<file path="src/rtl/gmcu_bitio_ctrl_pkg.sv">
// Shared types for the bit-addressed IO controller: FSM state and captured request.
// Field widths follow the platform IO space; the controller accepts narrower parameters.
package gmcupkg;

  localparam int unsigned GMCU_IO_ADDR_W = 8;
  localparam int unsigned GMCU_IO_DATA_W = 8;
  localparam int unsigned GMCU_IO_BSEL_W = $clog2(GMCU_IO_DATA_W);

  typedef enum logic [1:0] {
    IDLE = 2'd0,
    RD   = 2'd1,
    WR   = 2'd2,
    RSP  = 2'd3
  } bitioStateType;

  typedef struct packed {
    logic [GMCU_IO_ADDR_W-1:0] addr;
    logic [GMCU_IO_BSEL_W-1:0] bitsel;
    logic                      bitval;
    logic                      store;
  } bitioReqType;

endpackage

</file>
<file path="src/rtl/gmcu_bitio_ctrl_tmo.sv">
// Bus-wait watchdog for gmcu_bitio_ctrl; only built with GMCU_BITIO_TIMEOUT_EN defined.
// expired is high during the TMO_CYC-th consecutive run cycle after a start.
`ifdef GMCU_BITIO_TIMEOUT_EN
module gmcu_bitio_tmo #(
  parameter int unsigned TMO_CYC = 15
) (
  input  logic clk,
  input  logic rst_n,
  input  logic start,
  input  logic run,
  output logic expired
);

  localparam int unsigned CNT_W = $clog2(TMO_CYC + 1);
  localparam logic [CNT_W-1:0] LIMIT = CNT_W'(TMO_CYC - 1);

  logic [CNT_W-1:0] cnt_q, cnt_d;

  assign expired = run && (cnt_q == LIMIT);

  always_comb begin
    cnt_d = cnt_q;
    if (start) begin
      cnt_d = '0;
    end else if (run && !expired) begin
      cnt_d = cnt_q + CNT_W'(1);
    end
  end

  always_ff @(posedge clk) begin
    if (!rst_n) begin
      cnt_q <= '0;
    end else begin
      cnt_q <= cnt_d;
    end
  end

endmodule
`endif

</file>
<file path="src/rtl/gmcu_bitio_ctrl.sv">
// Single-bit load/store to an IO register via read (and read-modify-write) on the IO bus.
// Optional bus timeout: define GMCU_BITIO_TIMEOUT_EN to abandon stalled accesses.
module gmcu_bitio_ctrl
  import gmcupkg::*;
#(
  parameter int unsigned ADDR_W  = 8,
  parameter int unsigned DATA_W  = 8,
  parameter int unsigned TMO_CYC = 15,
  localparam int unsigned BSEL_W = $clog2(DATA_W)
) (
  input  logic              clk,
  input  logic              rst_n,
  input  logic              req_valid,
  output logic              req_ready,
  input  logic              req_store,
  input  logic [ADDR_W-1:0] req_addr,
  input  logic [BSEL_W-1:0] req_bitsel,
  input  logic              req_bitval,
  output logic              rsp_valid,
  output logic              rsp_bit,
  output logic              rsp_err,
  output logic              io_req,
  output logic              io_we,
  output logic [ADDR_W-1:0] io_addr,
  output logic [DATA_W-1:0] io_wdata,
  input  logic              io_ack,
  input  logic [DATA_W-1:0] io_rdata,
  output bitioStateType     dbg_state
);

  if (DATA_W < 2 || (DATA_W & (DATA_W - 1)) != 0 || DATA_W > GMCU_IO_DATA_W ||
      ADDR_W > GMCU_IO_ADDR_W || TMO_CYC < 1) begin : g_bad_params
    $error("gmcu_bitio_ctrl: unsupported ADDR_W/DATA_W/TMO_CYC");
  end

  bitioStateType     state_q, state_d;
  bitioReqType       cap_q, cap_d;
  logic [DATA_W-1:0] wdata_q, wdata_d;
  logic              rsp_bit_q, rsp_bit_d;
  logic [BSEL_W-1:0] sel_bit;

  assign sel_bit   = cap_q.bitsel[BSEL_W-1:0];
  assign req_ready = (state_q == IDLE);
  assign io_req    = (state_q == RD) || (state_q == WR);
  assign io_we     = (state_q == WR);
  assign io_addr   = cap_q.addr[ADDR_W-1:0];
  assign io_wdata  = wdata_q;
  assign rsp_valid = (state_q == RSP);
  assign rsp_bit   = rsp_bit_q;
  assign dbg_state = state_q;

`ifdef GMCU_BITIO_TIMEOUT_EN
  logic rsp_err_q, rsp_err_d;
  logic tmo_start, tmo_expired;

  assign rsp_err = rsp_err_q;

  gmcu_bitio_tmo #(
    .TMO_CYC (TMO_CYC)
  ) u_tmo (
    .clk     (clk),
    .rst_n   (rst_n),
    .start   (tmo_start),
    .run     (io_req),
    .expired (tmo_expired)
  );
`else
  assign rsp_err = 1'b0;
`endif

  always_comb begin
    state_d   = state_q;
    cap_d     = cap_q;
    wdata_d   = wdata_q;
    rsp_bit_d = rsp_bit_q;
`ifdef GMCU_BITIO_TIMEOUT_EN
    rsp_err_d = rsp_err_q;
    tmo_start = 1'b0;
`endif
    unique case (state_q)
      IDLE: begin
        if (req_valid) begin
          cap_d.addr   = GMCU_IO_ADDR_W'(req_addr);
          cap_d.bitsel = GMCU_IO_BSEL_W'(req_bitsel);
          cap_d.bitval = req_bitval;
          cap_d.store  = req_store;
          state_d      = RD;
`ifdef GMCU_BITIO_TIMEOUT_EN
          tmo_start    = 1'b1;
          rsp_err_d    = 1'b0;
`endif
        end
      end
      RD: begin
        if (io_ack) begin
          if (cap_q.store) begin
            // Write back the register just read with only the selected bit replaced.
            wdata_d          = io_rdata;
            wdata_d[sel_bit] = cap_q.bitval;
            rsp_bit_d        = cap_q.bitval;
            state_d          = WR;
`ifdef GMCU_BITIO_TIMEOUT_EN
            tmo_start        = 1'b1;
`endif
          end else begin
            rsp_bit_d = io_rdata[sel_bit];
            state_d   = RSP;
          end
        end
`ifdef GMCU_BITIO_TIMEOUT_EN
        else if (tmo_expired) begin
          rsp_bit_d = 1'b0;
          rsp_err_d = 1'b1;
          state_d   = RSP;
        end
`endif
      end
      WR: begin
        if (io_ack) begin
          state_d = RSP;
        end
`ifdef GMCU_BITIO_TIMEOUT_EN
        else if (tmo_expired) begin
          rsp_bit_d = 1'b0;
          rsp_err_d = 1'b1;
          state_d   = RSP;
        end
`endif
      end
      RSP: begin
        state_d = IDLE;
      end
      default: begin
        state_d = IDLE;
      end
    endcase
  end

  always_ff @(posedge clk) begin
    if (!rst_n) begin
      state_q   <= IDLE;
      cap_q     <= '0;
      wdata_q   <= '0;
      rsp_bit_q <= 1'b0;
    end else begin
      state_q   <= state_d;
      cap_q     <= cap_d;
      wdata_q   <= wdata_d;
      rsp_bit_q <= rsp_bit_d;
    end
  end

`ifdef GMCU_BITIO_TIMEOUT_EN
  always_ff @(posedge clk) begin
    if (!rst_n) begin
      rsp_err_q <= 1'b0;
    end else begin
      rsp_err_q <= rsp_err_d;
    end
  end
`endif

endmodule

</file>
<file path="config.mk">
export PLATFORM = asap7
export DESIGN_NAME = gmcu_bitio_ctrl
export DESIGN_NICKNAME = d
export VERILOG_FILES = /design/src/rtl/gmcu_bitio_ctrl_pkg.sv /design/src/rtl/gmcu_bitio_ctrl_tmo.sv /design/src/rtl/gmcu_bitio_ctrl.sv
export SDC_FILE = /design/constraint.sdc
export NUM_CORES = 1
export LEC_CHECK = 0
export BUFFER_PORTS_ARGS = -buffer_cell BUFx3_ASAP7_75t_R
export CORE_ASPECT_RATIO = 0.5
export CORE_MARGIN = 1.5
export CORE_UTILIZATION = 46
export CORNER = TC
export CTS_CLUSTER_DIAMETER = 20
export DETAILED_ROUTE_END_ITERATION = 12
export PLACE_DENSITY = 0.77
export SYNTH_ARGS = -nofsm -noshare
export SYNTH_HDL_FRONTEND = slang
export SYNTH_SLANG_ARGS = --single-unit
</file>
<file path="constraint.sdc">
# times in ps, capacitances in fF
create_clock -name clk -period 200 [get_ports clk]
set_input_delay 20 -clock clk [delete_from_list [all_inputs] [get_ports clk]]
set_output_delay 20 -clock clk [all_outputs]
set_load 1 [all_outputs]
</file>
==> results of run 1 <==
-- worst max-delay path by stage --
stage	startpoint	end	slack [ps]	depth (start not counted)
floorplan	sel_bit[2]	rsp_bit	-2	5
global placement	sel_bit[2]	rsp_bit	-4	5
detailed placement	sel_bit[2]	rsp_bit	-6	5
CTS	dbg_state[0]	io_req	-23	3
global route	dbg_state[0]	io_req	-26	3
finish	dbg_state[0]	io_req	-20	3
-- layout by cell type (no fill, tap or decap), types with 4 or more instances in the layout --
cell / synthesis / layout
BUFx2: 16 / 17
INVx1: 27 / 25
AND3x1: 6 / 6
NOR2x1: 7 / 7
AND2x2: 6 / 4
AO21x1: 35 / 35
DFFHQNx1: 24 / 22
OR3x1: 5 / 5
BUFx6f: 0 / 10
BUFx3: 2 / 58
OA21x2: 6 / 6
OA211x2: 20 / 20
-- per-layer routing --
layer  vias up  GRT usage (%)
M7           -              0
M6           0              0
M5           2           3.37
M4          38           2.50
M3          94           11.5
M2         811           10.4
M1         684              -
-- layout make-up --
type | count | area share, %
flip-flops and latches | 24 | 26.4
clock inverters | 1 | 0.273
tie cells | 1 | 0.164
inverters | 28 | 4.81
repair buffers | 82 | 28.3
multi-input cells | 95 | 35.8
clock buffers | 3 | 0.820
well taps | 32 | 3.50
-- power by group through the flow --
| stage | clock network, W | logic (W) | registers (W) |
|---|---|---|---|
| 4_1_cts | 0.0000634 | 0.000136 | 0.000163 |
| 6_report | 0.0000628 | 0.000142 | 0.000164 |
| 5_1_grt | 0.0000665 | 0.000148 | 0.000164 |
| 3_3_place_gp | 0 | 0.000119 | 0.000170 |
| 3_5_place_dp | 0 | 0.000120 | 0.000171 |
| 2_1_floorplan | 0 | 0.0000832 | 0.000170 |
-- sequential cells by signal, summed over array words and instances (netlist names) --
| register | count |
|---|---|
| dbg_state | 2 |
| rsp_bit | 1 |
| io_addr | 8 |
| sel_bit | 3 |
| io_wdata | 8 |
| cap_q | 2 |
-- logic make-up after synthesis --
kind of cell | after synthesis
compound gates | 62
buf+inv | 46
simple gates | 31
flops | 24
xor+xnor | 1
other cells | 1
-- stage by stage --
stage                     util, %  std cells  hold slack [ps]  TNS (ps)
after CTS                    67.3        264             7.58      -177
after global placement       61.5        239             49.8     -27.3
final                        68.5        266             9.29      -224
after floorplan                 -        165             33.6     -2.45
after global routing         68.5        266             6.41      -320
after detailed placement     61.5        239             49.2     -66.1
-- critical path, stage by stage, from the launching register on --
cell and delay (ps):
DFFHQNx2 75, BUFx6f 25, XOR2x2 32, BUFx3 17
-- repair_timing --
item                                    in CTS  in global routing
hold buffers                                14                  0
pin swaps                                    8                  5
endpoints found under the setup margin      26                 21
gates cloned                                 0                  1
setup buffers                                7                  1
hold endpoints to repair                    16                  0
resized for setup                            7                  5
==> out/qor.yml, run 1 <==
crit-reg2reg-launch: "dbg_state[0]"
wl_m4_um: 39
crit_required_ps: 180
layout.nets: 260
synthTopCellsByArea: "DFFHQNx1, AO21x1, OA211x2"
end_kind: "output pin"
rsz0062_at_grt: "yes"
min_period_ps: 220
syn_to_final_growth_pct: 41.9
grt_max_degree: 25
clkLatencyLatePin_ps: 50
reg2reg_slack_ps: -20
internal_power_w: 0.000260
placed_area_sq_um: 24.0
slew_headroom_pct: 82.3
path_class: "register to output pin"
pre_cts_slack_ps: -6.01
die_area_sq_um: 90.5
viasPerCell: 6.12
violations: "negative setup slack"
wl_per_cell_um: 1.60
grt_first_pass_wirelength_um: 675
p_per_area_nw_per_um2: 13800
synth_top_area_cell: "DFFHQNx1"
cts_sinks: 24
track_usage_pct: 5.65
worstHoldEndpoint: "io_addr[4]"
syn_nets: 190
layout-drive-gt1-share_pct: 55.6
h-tree-depth: 1
power_switching_w: 0.000108
syn_area_per_cell_sq_um: 0.114
synth_ff_type: "DFFHQNx1"
synth_cells: 165
routedLengthm2_um: 154
clock_path_buffers: 2
status: "complete, but fails checks"
diodes: 0
combPwrFrac_pct: 38.5
initial_utilization_pct: 48.2
slew_viol_final: 0
synth_simple_gate_area_share_pct: 15.3
synth_comb_area_leader: "compound AO/OA/AOI/OAI gates"
root_buffer: "BUFx2"
m3_wirelength_um: 194
cp.arrival_ps: 200
drt_iter0_markers: 24
ys_seq_area_share_pct: 37.2
num_vias: 1629
gp_congestion: 0.524
synth_compound_area_share_pct: 32.6
clkPwrFrac_pct: 17.1
synthAdderAreaFrac_pct: 0
clkTransAtPathRegs_ps: 42
design_area_sq_um: 26.7
async_flop_share_pct: 0
row_count: 16
peakVddDrop_mv: 3.94
total_power_w: 0.000368
clock.fmax_ghz: 4.54
ys_ff_latch: 24
tritoncts: "done"
clock_skew_ps: 4.01
p_leak_nw: 27.5
seqPwrFrac_pct: 44.5
ys_top_cells_by_count: "AO21x1, INVx1, DFFHQNx1"
critPathMaxFanout: 4
multi_input_area_sq_um: 9.54
drc: 0
holdCritStartpoint: "req_addr[4]"
maxCapViolations: 0
die_width_um: 12.0
nFillCells: 204
startpoint_type: "register"
cts_inserted_buffers: 3
fin_crit_sh_pct: 110
r2r_cells: 6
max_slew.worst_pin.slew_ps: 56.5
hold_depth: 3
setup_viol: 14
yosysMostFrequentCell: "AO21x1"
swShare_pct: 29.4
numPortBuffers: 47
ant_nets: 0
grt_pass1_vias: 1553
setup_ws_ps: -20.4
final_hold_viol_count: 0
hp-class: "input port to register"
chipHeight_um: 7.52
dp_hpwl_um: 315
synth_top_area_share_pct: 37.2
yosysWarnings: 1
reg2reg_to: "io_wdata[4]"
io-pin-count: 49
synth_cell_types: 19
area.sequential_sq_um: 7.03
firstDrtPassIters: 2
finalWirelength_um: 426
synth-xor-area-share_pct: 0.853
syn_area_sq_um: 18.8
overflow: 0
core_sq_um: 39.0
Power figures use the tool's default switching activity.
==> run 2, diff against run 1 <==
- CORE_UTILIZATION: 46 -> 48
- CTS_BUF_LIST: default -> BUFx8_ASAP7_75t_R
- PLACE_DENSITY: 0.77 -> 0.8
- REMOVE_ABC_BUFFERS: default -> 1
==> run 2 against run 1 <==
Against the previous run: the run still ends with negative setup slack unresolved; combinational power is 8% lower; maximum frequency is 3.1% higher; utilization is 2.8 points higher; critical path type unchanged; critical endpoint unchanged.
==> out/qor.yml, run 2 (synthesized netlist as in run 1, its figures left out) <==
cts_inserted_buffers: 3  # unchanged
critPathMaxStageDelay_ps: 67  # was 75 ps
final_common_cell: "BUFx3"  # unchanged
internal_power_w: 0.000289  # was 0.000260 W
violations: "negative setup slack"  # unchanged
critPathMaxFanout: 4  # unchanged
holdWs_ps: 3.21  # was 9.29 ps
chipHeight_um: 7.43  # was 7.52 um
crit_buf_inv: 2  # unchanged
final_hold_viol_count: 0  # unchanged
die_area_sq_um: 88.0  # was 90.5 sq um
min_period_ps: 214  # was 220 ps
track_usage_pct: 5.94  # was 5.65%
h-tree-depth: 1  # unchanged
clkTransAtPathRegs_ps: 18  # was 42 ps
crit-reg2reg-launch: "sel_bit[2]"  # was dbg_state[0]
clkLatencyLatePin_ps: 46  # was 50 ps
crit_top_cell: "BUFx3"
rsz0062_at_grt: "yes"  # unchanged
diodes: 0  # unchanged
holdCritStartpoint: "req_bitval"  # was req_addr[4]
ant_nets: 0  # unchanged
numPortBuffers: 47  # unchanged
grt_max_degree: 25  # unchanged
slew_viol_final: 0  # unchanged
dp_hpwl_um: 327  # was 315 um
viasPerCell: 6.47  # was 6.12
reg2reg_to: "rsp_bit"  # was io_wdata[4]
path_class: "register to output pin"  # unchanged
final_cell_mix: "BUFx3, AO21x1, INVx1, DFFHQNx1, OA211x2"  # unchanged
io-pin-count: 49  # unchanged
combPwrFrac_pct: 33.1  # was 38.5%
layout.nets: 242  # was 260
hold_depth: 2  # was 3
wl_per_cell_um: 1.74  # was 1.60 um
cts_sinks: 24  # unchanged
layout-drive-gt1-share_pct: 51.4  # was 55.6%
area.sequential_sq_um: 7.00  # was 7.03 sq um
status: "complete, but fails checks"  # unchanged
gp_congestion: 0.565  # was 0.524
clock_path_buffers: 2  # unchanged
num_vias: 1592  # was 1629
worstHoldEndpoint: "cap_q[1]"  # was io_addr[4]
startpoint_type: "register"  # unchanged
tritoncts: "done"  # unchanged
overflow: 0  # unchanged
peakVddDrop_mv: 5.13  # was 3.94 mV
clock_skew_ps: 1.59  # was 4.01 ps
initial_utilization_pct: 52.7  # was 48.2%
core_sq_um: 35.6  # was 39.0 sq um
drt_iter0_markers: 42  # was 24
nFillCells: 216  # was 204
finalWirelength_um: 427  # was 426 um
p_per_area_nw_per_um2: 15700  # was 13800 nW/um^2
hp-class: "input port to register"  # unchanged
reg2reg_slack_ps: -3  # was -20 ps
r2r_cells: 6  # unchanged
design_area_sq_um: 25.4  # was 26.7 sq um
swShare_pct: 27.3  # was 29.4%
cp_cell_sequence: "BUFx3 > XOR2x2 > BUFx3"  # was BUFx6f > XOR2x2 > BUFx3
firstDrtPassIters: 4  # was 2
pre_cts_slack_ps: -6.63  # was -6.01 ps
placed_area_sq_um: 24.0  # about the same
cpLargestDelayFamily: "flip-flops"  # unchanged
cpMaxStageDelayCell: "DFFHQNx1"  # was DFFHQNx2
die_width_um: 11.8  # was 12.0 um
power_switching_w: 0.000109  # was 0.000108 W
grt_pass1_vias: 1514  # was 1553
row_count: 15  # was 16
multi_input_area_sq_um: 9.45  # was 9.54 sq um
drc: 0  # unchanged
setup_ws_ps: -13.8  # was -20.4 ps
seqPwrFrac_pct: 41.5  # was 44.5%
fin_crit_sh_pct: 107  # was 110%
startpoint: "dbg_state[0]"  # unchanged
cp.arrival_ps: 194  # was 200 ps
maxCapViolations: 0  # unchanged
postLayoutCoreUtil_pct: 71.2  # was 68.5%
syn_to_final_growth_pct: 35.1  # was 41.9%
max_slew.worst_pin.slew_ps: 56.3  # was 56.5 ps
clock.fmax_ghz: 4.68  # was 4.54 GHz
setup_viol: 6  # was 14
hold_buffers: 0  # was 14
crit_required_ps: 180  # about the same
clkPwrFrac_pct: 25.4  # was 17.1%
end_kind: "output pin"  # unchanged
p_leak_nw: 26.2  # was 27.5 nW
root_buffer: "BUFx8"  # was BUFx2
grt_first_pass_wirelength_um: 685  # was 675 um
slew_headroom_pct: 82.4  # was 82.3%
run 2: changes by cell type in the layout (fill, tap and decap cells not counted), sizes merged:
| cell | delta |
|---|---|
| NAND2 | -1 |
| BUF | -17 |
run 2: cell type report:
| type | count | share of cell area (%) |
|---|---|---|
| tap | 30 | 3.44 |
| clock buffer | 3 | 2.07 |
| clock inverter | 1 | 0.287 |
| sequential | 24 | 27.6 |
| timing repair buffer | 65 | 24.2 |
| tie | 1 | 0.172 |
| inverter | 28 | 5.05 |
| multi-input combinational | 94 | 37.2 |
run 2: worst reg2reg max path, stage delays in order, from the launching register on:
cell and delay (ps):
DFFHQNx1 54, BUFx3 27, AND2x4 20, AO21x1 21, AO32x1 29, OR3x1 27
OA21x2 23
run 2: worst max-delay path by stage:
stage          depth (start not counted)         end  slack, ps
3_5_place_dp                           3  io_addr[3]         -7
5_1_grt                                3      io_req        -17
3_3_place_gp                           6     rsp_bit         -4
4_1_cts                                3      io_req        -15
6_report                               3      io_req        -14
2_1_floorplan                          3    cap_q[0]        -21
run 2: timing repair:
action | 4_1_cts | 5_1_grt
setup buffers | 2 | 0
cloned | 0 | 0
gates resized for setup | 7 | 5
pin swaps | 4 | 0
endpoints found under the setup margin | 19 | 27
run 2: per-stage QoR:
step	cells	setup TNS, ps	total power [W]
after detailed placement	240	-89.0	0.000292
after CTS	246	-46.5	0.000395
after global placement	240	-29.4	0.000291
final	246	-44.6	0.000397
after global routing	246	-82.3	0.000408
after floorplan	147	-360	0.000238
run 2: routing by layer:
metal	GRT usage, %	up-vias	wire, um	part of all wire [%]
M1	-	647	-	-
M2	12.8	798	161	38
M3	11.1	115	194	45
M4	2.43	32	45	11
M5	2.71	0	26	6.1
M6	0	0	0	0
M7	0	-	0	0
run 2: power groups by stage:
stage	logic, W	registers [W]	clock network (W)
6_report	0.000131	0.000165	0.000101
3_3_place_gp	0.000121	0.000169	0
2_1_floorplan	0.0000657	0.000173	0
4_1_cts	0.000130	0.000165	0.000100
3_5_place_dp	0.000122	0.000170	0
5_1_grt	0.000137	0.000166	0.000105
==> run 3, diff against run 2 <==
- MAX_ROUTING_LAYER: default -> M5
==> run 3 against run 2 <==
Against the previous run: the run still ends with negative setup slack unresolved; non-clock buffer count is 3 higher; final cell count is 1.2% higher; setup slack worse by 0.95 ps; first-iteration DRC count is 38% higher; die area stayed put; sequential cell count stayed put; utilization is 1.2 points higher; critical endpoint unchanged; highest routed layer unchanged.
==> out/qor.yml, run 3 (synthesized netlist as in run 1, its figures left out) <==
status: "complete, but fails checks"  # unchanged
violations: "negative setup slack"  # unchanged
slew_viol_final: 0  # unchanged
multi_input_area_sq_um: 9.45  # unchanged
final_hold_viol_count: 0  # unchanged
h-tree-depth: 1  # unchanged
io-pin-count: 49  # unchanged
track_usage_pct: 7.66  # was 5.94%
cts_inserted_buffers: 3  # unchanged
clock_skew_ps: 1.63  # was 1.59 ps
setup_viol: 6  # unchanged
path_class: "register to output pin"  # unchanged
fin_crit_sh_pct: 107  # about the same
die_area_sq_um: 88.0  # unchanged
routedLengthm2_um: 163  # was 161 um
clock.fmax_ghz: 4.66  # was 4.68 GHz
min_period_ps: 215  # was 214 ps
layout-drive-gt1-share_pct: 52.1  # was 51.4%
ant_nets: 0  # unchanged
max_slew.worst_pin.slew_ps: 54.5  # was 56.3 ps
core_sq_um: 35.6  # unchanged
final_common_cell: "BUFx3"  # unchanged
pre_cts_slack_ps: -7.68  # was -6.63 ps
postLayoutCoreUtil_pct: 72.5  # was 71.2%
placedCellCount: 240  # unchanged
slew_headroom_pct: 83.0  # was 82.4%
setup_ws_ps: -14.7  # was -13.8 ps
wl_per_cell_um: 1.67  # was 1.74 um
clkTransAtPathRegs_ps: 18  # about the same
wl_m4_um: 35  # was 45 um
grt_max_degree: 25  # unchanged
cp.arrival_ps: 195  # was 194 ps
design_area_sq_um: 25.8  # was 25.4 sq um
root_buffer: "BUFx8"  # unchanged
final_cell_mix: "BUFx3, AO21x1, INVx1, DFFHQNx1, OA211x2"  # unchanged
end_kind: "output pin"  # unchanged
finalWirelength_um: 417  # was 427 um
firstDrtPassIters: 2  # was 4
critPathMaxFanout: 4  # unchanged
clock_path_buffers: 2  # unchanged
m3_wirelength_um: 188  # was 194 um
drc: 0  # unchanged
die_width_um: 11.8  # unchanged
overflow: 0  # unchanged
num_vias: 1598  # was 1592
dp_hpwl_um: 331  # was 327 um
startpoint_type: "register"  # unchanged
placed_area_sq_um: 24.0  # unchanged
p_per_area_nw_per_um2: 15600  # was 15700 nW/um^2
diodes: 0  # unchanged
syn_to_final_growth_pct: 37.5  # was 35.1%
final_cell_count_no_fill: 249  # was 246
initial_utilization_pct: 52.7  # unchanged
grt_first_pass_wirelength_um: 682  # was 685 um
row_count: 15  # unchanged
layout.nets: 245  # was 242
clkLatencyLatePin_ps: 46  # about the same
chipHeight_um: 7.43  # unchanged
tritoncts: "done"  # unchanged
maxCapViolations: 0  # unchanged
crit_required_ps: 180  # about the same
area.sequential_sq_um: 7.00  # unchanged
numPortBuffers: 47  # unchanged
grt_pass1_vias: 1515  # was 1514
gp_congestion: 0.633  # was 0.565
hp-class: "input port to register"  # unchanged
drt_iter0_markers: 58  # was 42
nFillCells: 201  # was 216
rsz0062_at_grt: "yes"  # unchanged
cts_sinks: 24  # unchanged
peakVddDrop_mv: 4.85  # was 5.13 mV
p_leak_nw: 26.9  # was 26.2 nW
total_power_w: 0.000403  # was 0.000397 W
viasPerCell: 6.42  # was 6.47
[run 3: cell count changes in the layout (fill, tap and decap cells not counted), sizes merged]
cell / change
BUF: +3
[run 3: final timing paths]
kind,startpoint,endpoint,slack (ps),cells after the start
max,dbg_state[0],io_req,-15,3
max reg2reg,sel_bit[2],rsp_bit,-4,6
min,req_addr[2],io_addr[2],3,2
min reg2reg,io_wdata[6],io_wdata[6],78,3
[run 3: layer usage]
metal | track usage, % | part of all wire [%] | up-vias
M7 | - | 0 | -
M6 | - | 0 | 0
M5 | 2.76 | 7.0 | 0
M4 | 2.15 | 8.4 | 34
M3 | 11.0 | 45 | 98
M2 | 13.0 | 39 | 813
M1 | - | - | 653
[run 3: power breakdown]
group	leakage (nW)	internal (W)	switching, W
Clock	0.793	0.0000533	0.0000460
Sequential	5.37	0.000158	0.00000709
Combinational	20.7	0.0000834	0.0000549
[run 3: cell type report]
cell class              instances  area share [%]
clock inverters                 1           0.282
flip-flops and latches         24            27.1
inverters                      28            4.97
multi-input cells              94            36.6
tie cells                       1           0.169
clock buffers                   3            2.03
repair buffers                 68            25.5
well taps                      30            3.39
[run 3: metrics by stage]
step / hold slack [ps] / TNS, ps
after detailed placement: 54.6 / -102
after global routing: 2.14 / -116
final: 3.15 / -51.0
after global placement: 54.4 / -29.9
after floorplan: 21.9 / -360
after CTS: 3.54 / -48.9
[run 3: worst max-delay path, cell delays in order, from the launching register on]
cell and delay [ps]:
DFFHQNx1 67, BUFx3 32, XOR2x2 33, BUFx3 16
[run 3: repair_timing]
| item | in CTS | in global routing |
|---|---|---|
| hold buffers | 0 | 0 |
| setup endpoints to repair | 19 | 26 |
| setup buffers | 2 | 3 |
| resized for setup | 7 | 6 |
| pin swaps | 4 | 1 |
